<file path="src/rtl/mem_stage.sv">
// Load/store access stage: decodes memory ops from execute, runs a req/ack
// transaction with data memory, and returns left-aligned load data.

module mem_stage_lane #(
    parameter int LANE = 0
) (
    input  logic [1:0]  size,
    input  logic [1:0]  off,
    input  logic [31:0] sd,
    output logic [7:0]  wbyte,
    output logic        strb
);
    localparam logic [1:0] LN = 2'(LANE);

    // Sub-word stores replicate the low bytes across lanes; strobes pick the target.
    always_comb begin
        wbyte = sd[8*LANE +: 8];
        strb  = 1'b1;
        case (size)
            2'b00: begin
                wbyte = sd[7:0];
                strb  = (off == LN);
            end
            2'b01: begin
                wbyte = sd[8*(LANE%2) +: 8];
                strb  = (off[1] == LN[1]);
            end
            default: ;
        endcase
    end
endmodule

module mem_stage #(
    parameter int XLEN    = 32,
    parameter int TIMEOUT = 255
) (
    input  logic            clk,
    input  logic            reset,
    input  logic            valid_in,
    input  logic [11:0]     operation,
    input  logic [XLEN-1:0] addr,
    input  logic [31:0]     store_data,
    output logic            stall,
    output logic            mem_req,
    output logic            mem_we,
    output logic [XLEN-1:0] mem_addr,
    output logic [31:0]     mem_wdata,
    output logic [3:0]      mem_wstrb,
    input  logic [31:0]     mem_rdata,
    input  logic            mem_ack,
    output logic [31:0]     memData,
    output logic            data_valid,
    output logic            misaligned,
    output logic            bus_err
);
    typedef enum logic [1:0] {IDLE, BUSY, RESP} state_t;

    localparam logic [6:0] OP_LOAD  = 7'b0000011;
    localparam logic [6:0] OP_STORE = 7'b0100011;
    localparam logic [7:0] CNT_LAST = 8'(TIMEOUT - 1);

    state_t          state_q, state_d;
    logic [XLEN-3:0] waddr_q, waddr_d;
    logic [1:0]      off_q, off_d;
    logic [2:0]      funct3_q, funct3_d;
    logic            we_q, we_d;
    logic [31:0]     wdata_q, wdata_d;
    logic [3:0]      wstrb_q, wstrb_d;
    logic [7:0]      cnt_q, cnt_d;
    logic            err_q, err_d;
    logic [31:0]     memdata_q, memdata_d;
    logic            mis_q, mis_d;

    logic [6:0]      opcode;
    logic [2:0]      funct3;
    logic            is_load, is_store, is_mem, aligned;
    logic            start, reject;
    logic [3:0][7:0] lane_wdata;
    logic [3:0]      lane_strb;
    logic [7:0]      ld_byte;
    logic [15:0]     ld_half;
    logic [31:0]     ld_fmt;
    logic            unused_funct;

    assign opcode       = operation[6:0];
    assign funct3       = operation[9:7];
    assign unused_funct = ^operation[11:10];
    assign is_load      = (opcode == OP_LOAD);
    assign is_store     = (opcode == OP_STORE);
    assign is_mem       = is_load | is_store;

    // Unknown size encodings fall into the misaligned path so they never reach the bus.
    always_comb begin
        aligned = 1'b0;
        case (funct3)
            3'b000, 3'b100: aligned = 1'b1;
            3'b001, 3'b101: aligned = ~addr[0];
            3'b010:         aligned = (addr[1:0] == 2'b00);
            default:        aligned = 1'b0;
        endcase
    end

    assign start  = (state_q == IDLE) & valid_in & is_mem & aligned;
    assign reject = (state_q == IDLE) & valid_in & is_mem & ~aligned;

    for (genvar i = 0; i < 4; i++) begin : g_lane
        mem_stage_lane #(.LANE(i)) u_lane (
            .size  (funct3[1:0]),
            .off   (addr[1:0]),
            .sd    (store_data),
            .wbyte (lane_wdata[i]),
            .strb  (lane_strb[i])
        );
    end

    always_comb begin
        ld_byte = mem_rdata[7:0];
        case (off_q)
            2'd1:    ld_byte = mem_rdata[15:8];
            2'd2:    ld_byte = mem_rdata[23:16];
            2'd3:    ld_byte = mem_rdata[31:24];
            default: ld_byte = mem_rdata[7:0];
        endcase
        ld_half = off_q[1] ? mem_rdata[31:16] : mem_rdata[15:0];
        case (funct3_q[1:0])
            2'b00:   ld_fmt = {ld_byte, 24'b0};
            2'b01:   ld_fmt = {ld_half, 16'b0};
            default: ld_fmt = mem_rdata;
        endcase
    end

    always_comb begin
        state_d   = state_q;
        waddr_d   = waddr_q;
        off_d     = off_q;
        funct3_d  = funct3_q;
        we_d      = we_q;
        wdata_d   = wdata_q;
        wstrb_d   = wstrb_q;
        cnt_d     = cnt_q;
        err_d     = err_q;
        memdata_d = memdata_q;
        mis_d     = reject;
        case (state_q)
            IDLE: begin
                if (start) begin
                    state_d  = BUSY;
                    waddr_d  = addr[XLEN-1:2];
                    off_d    = addr[1:0];
                    funct3_d = funct3;
                    we_d     = is_store;
                    wdata_d  = is_store ? lane_wdata : 32'b0;
                    wstrb_d  = is_store ? lane_strb : 4'b0;
                    cnt_d    = 8'd0;
                    err_d    = 1'b0;
                end
            end
            BUSY: begin
                // Ack takes priority over an expiring timeout in the same cycle.
                if (mem_ack) begin
                    state_d = RESP;
                    if (!we_q) memdata_d = ld_fmt;
                end else if (cnt_q == CNT_LAST) begin
                    state_d = RESP;
                    err_d   = 1'b1;
                end else begin
                    cnt_d = cnt_q + 8'd1;
                end
            end
            RESP:    state_d = IDLE;
            default: state_d = IDLE;
        endcase
    end

    always_ff @(posedge clk) begin
        if (reset) begin
            state_q   <= IDLE;
            waddr_q   <= '0;
            off_q     <= '0;
            funct3_q  <= '0;
            we_q      <= 1'b0;
            wdata_q   <= '0;
            wstrb_q   <= '0;
            cnt_q     <= '0;
            err_q     <= 1'b0;
            memdata_q <= '0;
            mis_q     <= 1'b0;
        end else begin
            state_q   <= state_d;
            waddr_q   <= waddr_d;
            off_q     <= off_d;
            funct3_q  <= funct3_d;
            we_q      <= we_d;
            wdata_q   <= wdata_d;
            wstrb_q   <= wstrb_d;
            cnt_q     <= cnt_d;
            err_q     <= err_d;
            memdata_q <= memdata_d;
            mis_q     <= mis_d;
        end
    end

    // Stall drops in RESP so upstream advances while memData is already valid.
    assign stall      = start | (state_q == BUSY);
    assign mem_req    = (state_q == BUSY);
    assign mem_we     = we_q;
    assign mem_addr   = {waddr_q, 2'b00};
    assign mem_wdata  = wdata_q;
    assign mem_wstrb  = wstrb_q;
    assign memData    = memdata_q;
    assign data_valid = (state_q == RESP) & ~err_q & ~we_q;
    assign bus_err    = (state_q == RESP) & err_q;
    assign misaligned = mis_q;
endmodule

</file>
<file path="config.mk">
export PLATFORM = asap7
export DESIGN_NAME = mem_stage
export DESIGN_NICKNAME = d
export VERILOG_FILES = /design/src/rtl/mem_stage.sv
export SDC_FILE = /design/constraint.sdc
export NUM_CORES = 1
export LEC_CHECK = 0
export ABC_AREA = 0
export BUFFER_PORTS_ARGS = -buffer_cell BUFx4_ASAP7_75t_R
export CAP_MARGIN = 15
export CORE_AREA = 2 2 14.4 14.6
export CORNER = BC
export CTS_CLUSTER_SIZE = 12
export DETAILED_ROUTE_END_ITERATION = 12
export DIE_AREA = 0 0 16.4 16.6
export GPL_TIMING_DRIVEN = 0
export PLACE_DENSITY_LB_ADDON = 0.3
export SLEW_MARGIN = 15
export SYNTH_ARGS = -nofsm -noshare
export SYNTH_HDL_FRONTEND = slang
export SYNTH_SLANG_ARGS = --single-unit
</file>
<file path="constraint.sdc">
# times in ps, capacitances in fF
create_clock -name clk -period 640 [get_ports clk]
set_input_delay 128 -clock clk [delete_from_list [all_inputs] [get_ports clk]]
set_output_delay 128 -clock clk [all_outputs]
set_load 2 [all_outputs]
</file>
==> results of run 1 <==
stage by stage:
| step | setup slack (ps) | utilization, % | hold WS (ps) | power [W] |
|---|---|---|---|---|
| 2_1_floorplan | 273 | - | 34.3 | 0.000312 |
| 3_3_place_gp | 232 | 70.1 | 35.1 | 0.000342 |
| 3_5_place_dp | 232 | 70.1 | 35.2 | 0.000342 |
| 4_1_cts | 232 | 73.4 | 35.6 | 0.000652 |
| 5_1_grt | 227 | 73.4 | 36.4 | 0.000662 |
| 6_report | 231 | 73.4 | 35.6 | 0.000650 |
worst paths after layout:
check                from            end  slack [ps]  cells after the start
max               addr[0]          stall         231                      7
min          mem_wstrb[1]   mem_wstrb[1]          36                      1
max reg2reg    state_q[0]  mem_wdata[22]         405                      8
min reg2reg  mem_wstrb[1]   mem_wstrb[1]          36                      1
area by class of cell:
type | count | area [um^2]
buffer | 48 | 4.20
clock buffer | 29 | 4.90
clock inverter | 2 | 0.146
fill | 782 | 40.6
inverter | 145 | 6.34
multi-input combinational | 373 | 38.8
sequential | 115 | 33.5
tap | 92 | 2.68
tie | 2 | 0.0875
timing repair buffer | 211 | 21.5
critical path, cell delays in order:
cell and delay (ps):
BUFx4 19, OR4x1 29, NAND2x1 9, AND4x1 29, BUFx2 27, OR2x2 19
BUFx4 18
power by group through the flow:
stage / registers [W] / logic (W) / clock network (W)
2_1_floorplan: 0.000281 / 0.0000309 / 0
3_3_place_gp: 0.000281 / 0.0000610 / 0
3_5_place_dp: 0.000281 / 0.0000616 / 0
4_1_cts: 0.000273 / 0.0000618 / 0.000317
5_1_grt: 0.000273 / 0.0000641 / 0.000326
6_report: 0.000273 / 0.0000620 / 0.000315
registers in the layout, summed over array words and instances (netlist names), 2 cells and up:
register / cells
memData: 32
mem_wstrb: 4
waddr_q: 30
mem_wdata: 32
off_q: 2
cnt_q: 8
state_q: 2
funct3_q: 2
Yosys cell counts, drive strengths merged:
library cell / n / area share [%]
AND3: 32 / 3.4
AND2: 45 / 4.7
INV: 145 / 7.6
AND5: 1 / 0.14
AO22: 1 / 0.16
OAI22: 28 / 4.9
AOI221: 2 / 0.49
AO21: 27 / 2.8
DFFHQN: 115 / 40
OR2: 35 / 3.7
OA21: 48 / 5.9
AO221: 9 / 1.6
OR5: 2 / 0.28
NOR2: 3 / 0.32
TIELO: 1 / 0.053
AOI21: 2 / 0.28
BUF: 48 / 5.1
AND4: 5 / 0.62
OR4: 6 / 0.74
AO32: 5 / 0.70
NAND2: 41 / 4.4
AO222: 7 / 1.5
OA211: 62 / 8.7
OR3: 10 / 1.1
NOR3: 2 / 0.39
cell families (layout without fill, tap and decap cells):
family                 Yosys count  in the layout  synth area share, %
AOI/OAI and AO/OA              191            191                 27.1
buffers and inverters          193            435                 12.7
DFF                            115            115                 40.4
other                            1              2               0.0527
and+or+nand+nor                182            182                 19.7
metal layers:
| layer | share of wire [%] | track usage, % | up-vias |
|---|---|---|---|
| M4 | 14 | 5.46 | 144 |
| M7 | 0 | 0 | - |
| M2 | 34 | 20.2 | 3615 |
| M6 | 0 | 0 | 0 |
| M3 | 43 | 17.9 | 566 |
| M5 | 8.4 | 5.64 | 0 |
| M1 | - | - | 2732 |
layout by cell type (no fill, tap or decap), types with 2 or more instances in the layout:
master / netlist / final
OAI22x1: 28 / 28
OA21x2: 48 / 48
OR2x2: 35 / 35
AO32x1: 5 / 5
AOI221x1: 2 / 2
DFFHQNx1: 115 / 115
NOR3x1: 2 / 2
AND3x1: 32 / 32
AO21x1: 27 / 27
INVx3: 0 / 2
BUFx4: 0 / 212
TIELOx1: 1 / 2
BUFx10: 0 / 16
OR3x1: 10 / 10
OR4x1: 6 / 6
AND4x1: 5 / 5
BUFx4f: 2 / 5
NOR2x1: 3 / 3
AO222x2: 7 / 7
BUFx6f: 3 / 3
INVx1: 145 / 145
AOI21x1: 2 / 2
NAND2x1: 40 / 40
AO221x1: 9 / 9
OA211x2: 62 / 62
BUFx2: 40 / 47
BUFx12f: 2 / 2
OR5x1: 2 / 2
AND2x2: 45 / 45
==> run_results.csv, run 1 <==
group,metric,value,unit
status,status,"completed",
pwr,combPwrFrac,9.5,%
global_route,grt.overflow.total,0,
timing,fin_setup_tns,0,ps
timing,worstMarginPinSlew,52.8,ps
pwr,switching_power,0.000136,W
detailed_routing,ant_nets,0,
timing,finalCriticalPeriod,409,ps
detailed_routing,wl_m3,984,um
timing,rsz0062_at_grt,"no",
synthesis,synth_seq_area_share,40.4,%
pwr,power_density,5790,nW/um^2
synthesis,syn_avg_cell_area,0.122,um^2
detailed_routing,wl_m4,329,um
clock_tree,cts_sinks,115,
placed_design,numPortBuffers,211,
timing,fin_skew,3.16,ps
cells_and_area,finalInstanceArea,112,um^2
pwr,ir_drop,2.08,mV
timing,period_share,63.8,%
synthesis,yosys.cell_types.count,30,
detailed_routing,via_count,7057,
global_route,grt_pass1_wl,3470,um
cells_and_area,n_antenna_cell,0,
critical_path,arrival,281,ps
synthesis,postSynthCellCount,682,
synthesis,synth_area,83.0,um^2
pwr,p_int,0.000514,W
detailed_routing,post_drt_wl_per_cell,2.25,um
run,drv_cap,0,
floorplanning,start_util,54.3,%
detailed_routing,drtIter0Drc,196,
timing,setup_viol,0,
pwr,seqPwrFrac,42.0,%
timing,fmax,2450,MHz
floorplanning,dieArea,272,um^2
placed_design,dpl.hpwl,1890,um
clock_tree,cts_resized,0,
floorplanning,pin_count,218,
synthesis,synth_seq_cells,115,
clock_tree,cts_hold_buf,0,
critical_path,required,512,ps
clock_tree,clock_path_buffers,2,
clock_tree,numCtsBuffers,17,
critical_path,cp-end-kind,"primary output",
floorplanning,fp-row-count,46,
clock_tree,tritoncts,"done",
timing,final-hold-violation-count,0,
pwr,p_sw_share,20.9,%
synthesis,yosysWarnings,1,
detailed_routing,drtPass1Iterations,4,
floorplanning,core-area,153,um^2
clock_tree,clkTransAtPathRegs,10,ps
worst_hold_path,min_path_type,"reg -> reg",
global_route,grt_start_max_net_pins,17,
critical_path,critPathMaxFanout,10,
cells_and_area,final_cells,1017,
critical_path,critPathKind,"in -> out",
timing,finalMaxSlewViolations,0,
clock_tree,postCtsSetupBuffers,0,
placed_design,placed_area,107,um^2
detailed_routing,m2_length,780,um
pwr,pwr-share-clk,48.4,%
timing,slew_headroom,83.5,%
floorplanning,die_x,16.4,um
pwr,p_leak,80.1,nW
clock_tree,worstSkewPairLatency,60,ps
clock_tree,cts.htree.levels,4,
cells_and_area,drive_gt1_share,52.8,%
global_route,grt_pass1_vias,6616,
detailed_routing,routed_wl,2290,um
placed_design,post-place-cells,986,
critical_path,start_kind,"primary input",
cells_and_area,fin_nets,1025,
global_route,grt_usage,9.96,%
detailed_routing,post-route-drc-count,0,
clock_tree,clockRootBuffer,"BUFx4",
floorplanning,fp.dieH,16.6,um
cells_and_area,syn_to_final_growth,35.3,%
placed_design,place_congestion,0.604,
detailed_routing,via_per_inst,6.94,
(Power assumes the default switching activity.)
==> inputs of run 2 (changes only) <==
- CORE_AREA: 2 2 14.4 14.6 -> 2 2 15.4 15.6
- DIE_AREA: 0 0 16.4 16.6 -> 0 0 17.4 17.6
- clock period: 640 -> 360 ps (I/O delays scaled with it)
==> run 2 against run 1 <==
  * Utilization shrank 9.2 points
  * Clock power up 110%
  * Non-clock buffer count stayed put
  * Largest power group unchanged
  * Critical path type is now reg -> out
==> run_results.csv, run 2 (synthesis gave the netlist of run 1 again) <==
group,metric,value,unit
placed_design,place_ws,59.6,ps
clock_tree,tritoncts,"done",
detailed_routing,post_drt_wl_per_cell,2.22,um
placed_design,numPortBuffers,211,
cells_and_area,layout_commonest_cell,"BUFx4",
critical_path,cp-end-kind,"primary output",
clock_tree,clkTransAtPathRegs,10,ps
critical_path,timing.critical_path.to,"stall",
detailed_routing,ant_nets,0,
clock_tree,numCtsBuffers,17,
critical_path,r2r_cells,8,
clock_tree,postCtsSetupBuffers,0,
floorplanning,fp-row-count,49,
floorplanning,die_x,17.4,um
timing,setup_viol,0,
pwr,combPwrFrac,8.8,%
clock_tree,cts.htree.levels,4,
floorplanning,core-area,176,um^2
cells_and_area,fin_nets,1025,
detailed_routing,drtPass1Iterations,4,
pwr,p_sw_share,20.4,%
clock_tree,worstSkewPairLatency,60,ps
timing,fin_setup_tns,0,ps
timing,period_share,85.7,%
run,drv_cap,0,
detailed_routing,post-route-drc-count,0,
floorplanning,start_util,47.0,%
pwr,pwr-share-clk,52.3,%
global_route,grt.overflow.total,0,
pwr,power_density,11000,nW/um^2
pwr,seqPwrFrac,38.9,%
cells_and_area,drive_gt1_share,52.8,%
floorplanning,dieArea,306,um^2
timing,rsz0062_at_grt,"no",
critical_path,required,288,ps
placed_design,dpl.hpwl,1850,um
cells_and_area,final_core_util,64.2,%
pwr,switching_power,0.000255,W
floorplanning,pin_count,218,
placed_design,place_congestion,0.540,
timing,fmax,3240,MHz
clock_tree,cts_hold_buf,0,
timing,worstMarginPinSlew,50.7,ps
pwr,ir_drop,3.53,mV
global_route,grt_usage,8.91,%
pwr,p_int,0.000992,W
clock_tree,cts_sinks,115,
placed_design,post-place-cells,992,
critical_path,r2r_slack,124,ps
clock_tree,clockRootBuffer,"BUFx4",
cells_and_area,final_cell_mix,"BUFx4, INVx1, DFFHQNx1",
global_route,grt_start_max_net_pins,17,
status,status,"completed",
detailed_routing,via_per_inst,6.65,
timing,finalMaxSlewViolations,0,
floorplanning,fp.dieH,17.6,um
timing,finalCriticalPeriod,309,ps
worst_hold_path,min_path_type,"in -> reg",
timing,slew_headroom,84.2,%
clock_tree,cts_resized,0,
cells_and_area,n_antenna_cell,0,
global_route,grt_pass1_wl,3430,um
critical_path,critPathMaxFanout,10,
critical_path,r2r-start,"state_q[0]",
clock_tree,clock_path_buffers,2,
critical_path,critPathKind,"reg -> out",
critical_path,arrival,237,ps
detailed_routing,drtIter0Drc,164,
critical_path,cp-startpoint,"state_q[0]",
cells_and_area,final_cells,1023,
pwr,p_leak,81.2,nW
global_route,grt_pass1_vias,6236,
critical_path,start_kind,"register",
timing,fin_skew,3.11,ps
detailed_routing,via_count,6808,
timing,finalWorstSetupSlack,51.4,ps
timing,final-hold-violation-count,0,
critical_path,timing.rr.end,"mem_wdata[30]",
cells_and_area,syn_to_final_growth,36.6,%
timing,worst_hold_slack,27.4,ps
detailed_routing,routed_wl,2280,um
[run 2: changes by cell type in the layout (fill, tap and decap cells not counted), sizes merged]
cell	delta
BUF	-2
INV	+2
[run 2: worst min-delay path by stage]
stage          slack [ps]  cells past startpoint             to          start
3_5_place_dp           35                      1  mem_wdata[19]  mem_wdata[19]
5_1_grt                24                      2       cnt_q[6]          reset
2_1_floorplan          34                      1  mem_wdata[16]  mem_wdata[16]
6_report               27                      2       cnt_q[6]          reset
4_1_cts                25                      2       cnt_q[6]          reset
3_3_place_gp           35                      1  mem_wdata[23]  mem_wdata[23]
[run 2: per-layer routing]
layer,vias up,wire length (um),track usage (%)
M1,2732,-,-
M7,-,0,0
M5,2,164,4.29
M6,0,0,0
M4,125,316,5.52
M3,455,933,15.1
M2,3494,862,19.2
[run 2: final cells by class]
type	count	area, um^2
Fill cell	965	63.1
Clock inverter	4	0.292
Timing Repair Buffer	211	21.5
Buffer	48	4.20
Tap cell	98	2.86
Inverter	145	6.34
Sequential cell	115	33.5
Multi-Input combinational cell	373	38.8
Clock buffer	27	5.63
Tie cell	2	0.0875
[run 2: critical path, cell delays in order, from the launching register on]
cell and delay (ps):
DFFHQNx1 53, AND3x1 27, AND4x1 31, BUFx2 27, OR2x2 19, BUFx4 18
[run 2: power by group through the flow]
stage | registers, W | logic [W] | clock network [W]
floorplan | 0.000499 | 0.0000549 | 0
global placement | 0.000499 | 0.000109 | 0
detailed placement | 0.000499 | 0.000110 | 0
CTS | 0.000485 | 0.000110 | 0.000657
global route | 0.000484 | 0.000114 | 0.000675
finish | 0.000485 | 0.000110 | 0.000653
[run 2: per-stage QoR]
| stage | power (W) | area [um^2] |
|---|---|---|
| after floorplan | 0.000554 | 83.0 |
| after global placement | 0.000608 | 107 |
| after detailed placement | 0.000609 | 107 |
| after CTS | 0.00125 | 113 |
| after global routing | 0.00127 | 113 |
| final | 0.00125 | 113 |
==> inputs of run 3 (changes only) <==
- CORE_AREA: 2 2 15.4 15.6 -> 2 2 15.7 15.9
- DIE_AREA: 0 0 17.4 17.6 -> 0 0 17.7 17.9
- SYNTH_HIERARCHICAL: default -> 1
- SYNTH_MINIMUM_KEEP_SIZE: default -> 0
==> run 3 against run 2 <==
  * Via count rose by 2.2%
  * Clock-buffer cell count increased by 3
  * Largest cell class unchanged
  * Register-to-register slack improved by 22 ps
  * Global-route usage shrank 0.074 points
  * Critical path type unchanged
==> run_results.csv, run 3 <==
group,metric,value,unit
status,status,"completed",
global_route,grt_usage,8.83,%
timing,fin_skew,3.37,ps
floorplanning,die_x,17.7,um
cells_and_area,fin_nets,1061,
cells_and_area,drive_gt1_share,60.6,%
synthesis,synth_ff_type,"DFFHQNx1",
clock_tree,clock_path_buffers,2,
clock_tree,clkTransAtPathRegs,11,ps
clock_tree,cts_resized,0,
floorplanning,core-area,184,um^2
synthesis,synth_area,86.7,um^2
placed_design,place_congestion,0.561,
detailed_routing,via_count,6959,
critical_path,cp_top_family,"buffers and inverters",
cells_and_area,layout_commonest_cell,"BUFx4",
critical_path,critPathMaxFanout,10,
clock_tree,worstSkewPairLatency,61,ps
detailed_routing,routed_wl,2350,um
floorplanning,fp-row-count,50,
run,drv_cap,0,
placed_design,numPortBuffers,212,
worst_hold_path,min_path_type,"in -> reg",
timing,fin_setup_tns,0,ps
detailed_routing,ant_nets,0,
floorplanning,fp.dieH,17.9,um
synthesis,synth_most_common_cell,"INVx1",
critical_path,cp-end-kind,"primary output",
pwr,power_density,12100,nW/um^2
synthesis,ys_async_sr_fraction,0,%
detailed_routing,via_per_inst,6.55,
synthesis,synth.area.top_cells,"DFFHQNx1, AND2x2, OA21x2",
detailed_routing,drtIter0Drc,182,
critical_path,cp_slowest_cell,"DFFHQNx1",
synthesis,syn_avg_cell_area,0.121,um^2
clock_tree,cts_sinks,115,
critical_path,slowest_delay,44,ps
critical_path,critPathKind,"reg -> out",
floorplanning,dieArea,317,um^2
synthesis,synth_top_area_cell,"DFFHQNx1",
synthesis,yosys.cell_types.count,34,
clock_tree,numCtsBuffers,17,
timing,setup_viol,0,
critical_path,crit_top_cell,"BUFx6f",
pwr,switching_power,0.000271,W
timing,rsz0062_at_grt,"no",
global_route,grt.overflow.total,0,
timing,period_share,92.8,%
clock_tree,tritoncts,"done",
cells_and_area,nFillCells,1018,
synthesis,yosysWarnings,36,
critical_path,required,288,ps
cells_and_area,n_antenna_cell,0,
synthesis,postSynthCellCount,717,
timing,slew_headroom,77.5,%
critical_path,arrival,262,ps
critical_path,r2r_cells,8,
clock_tree,clockRootBuffer,"BUFx4",
pwr,pwr-share-clk,58.1,%
floorplanning,start_util,47.2,%
synthesis,synth_top_area_share,38.7,%
cells_and_area,final_cell_mix,"BUFx4, INVx1, DFFHQNx1",
pwr,ir_drop,4.96,mV
pwr,combPwrFrac,8.2,%
critical_path,start_kind,"register",
global_route,grt_pass1_wl,3550,um
timing,finalMaxSlewViolations,0,
worst_hold_path,hold_end,"state_q[0]",
synthesis,synthTopCellsByCount,"INVx1, DFFHQNx1, AND2x2, OA21x2, AND3x1",
floorplanning,pin_count,218,
timing,finalCriticalPeriod,334,ps
critical_path,path_buf_inv,5,
critical_path,cp_cell_sequence,"INVx1, OR3x1, OR5x1, BUFx6f, BUFx12f, BUFx6f, NAND2x1, BUFx4",
timing,fmax,2990,MHz
cells_and_area,syn_to_final_growth,37.3,%
synthesis,synth_seq_cells,115,
pwr,seqPwrFrac,33.7,%
global_route,grt_pass1_vias,6714,
global_route,grt_start_max_net_pins,17,
timing,worstMarginPinSlew,72.1,ps
pwr,p_leak,90.3,nW
critical_path,timing.rr.end,"cnt_q[5]",
clock_tree,cts.htree.levels,4,
critical_path,r2r_slack,147,ps
detailed_routing,post-route-drc-count,0,
pwr,p_total,0.00144,W
detailed_routing,drtPass1Iterations,4,
critical_path,cp-startpoint,"state_q[0]",
placed_design,dpl.hpwl,1910,um
pwr,p_int,0.00117,W
clock_tree,cts_hold_buf,0,
synthesis,synth_seq_area_share,38.7,%
worst_hold_path,holdCritStartpoint,"reset",
detailed_routing,post_drt_wl_per_cell,2.21,um
clock_tree,postCtsSetupBuffers,0,
critical_path,r2r-start,"state_q[0]",
pwr,p_sw_share,18.9,%
timing,final-hold-violation-count,0,
worst_hold_path,hold_depth,2,
-- run 3: cell types whose count changed after synthesis, sizes merged, moves of 4 or more --
cell,delta
AND3,+28
AND2,+40
AOI22,+5
NAND2,-31
BUF,+10
OA211,-10
INV,-19
OAI22,-28
OA21,+13
AO32,-4
NAND3,+4
AO21,+24
OR2,+9
-- run 3: worst max path at each step --
stage / end / slack (ps) / cells after the start
finish: stall / 26 / 8
global route: stall / 16 / 8
floorplan: stall / 79 / 7
CTS: stall / 26 / 8
global placement: stall / 29 / 9
detailed placement: stall / 28 / 9
-- run 3: power by group through the flow --
stage	combinational [W]	sequential [W]	clock (W)
after floorplan	0.0000612	0.000499	0
after global placement	0.000117	0.000499	0
after detailed placement	0.000118	0.000499	0
after CTS	0.000118	0.000485	0.000840
after global routing	0.000122	0.000484	0.000859
final	0.000118	0.000485	0.000835
-- run 3: metrics by stage --
stage	instance area, um^2	hold slack (ps)	instances	setup WS, ps	utilization (%)
global placement	111	37.4	1030	29.3	60.6
global route	119	21.4	1062	16.5	64.8
floorplan	86.7	35.8	718	78.8	-
finish	119	24.7	1062	25.7	64.8
detailed placement	111	37.4	1030	27.8	60.6
CTS	119	22.8	1062	26.1	64.8
-- run 3: cell type report --
class / count / area, um^2 / area share [%]
plain buffers: 58 / 5.23 / 4.40
inverters: 126 / 5.58 / 4.69
clock buffers: 30 / 7.55 / 6.35
clock inverters: 2 / 0.190 / 0.159
flip-flops and latches: 115 / 33.5 / 28.2
repair buffers: 212 / 21.6 / 18.2
tie cells: 2 / 0.0875 / 0.0735
multi-input cells: 417 / 42.3 / 35.5
well taps: 100 / 2.92 / 2.45
-- run 3: kinds of logic after synthesis --
logic type      after synthesis  share of synthesized area, %
compound gates              192                          24.7
xor+xnor                      1                         0.185
buf+inv                     184                          12.5
flops                       115                          38.7
other cells                   1                        0.0505
simple gates                224                          23.9
-- run 3: layer usage --
layer	track usage, %	vias to the layer above	routed length (um)
M7	0	-	0
M5	5.09	6	223
M2	17.3	3478	820
M4	5.27	153	295
M1	-	2827	-
M3	16.0	489	1010
M6	0	6	0
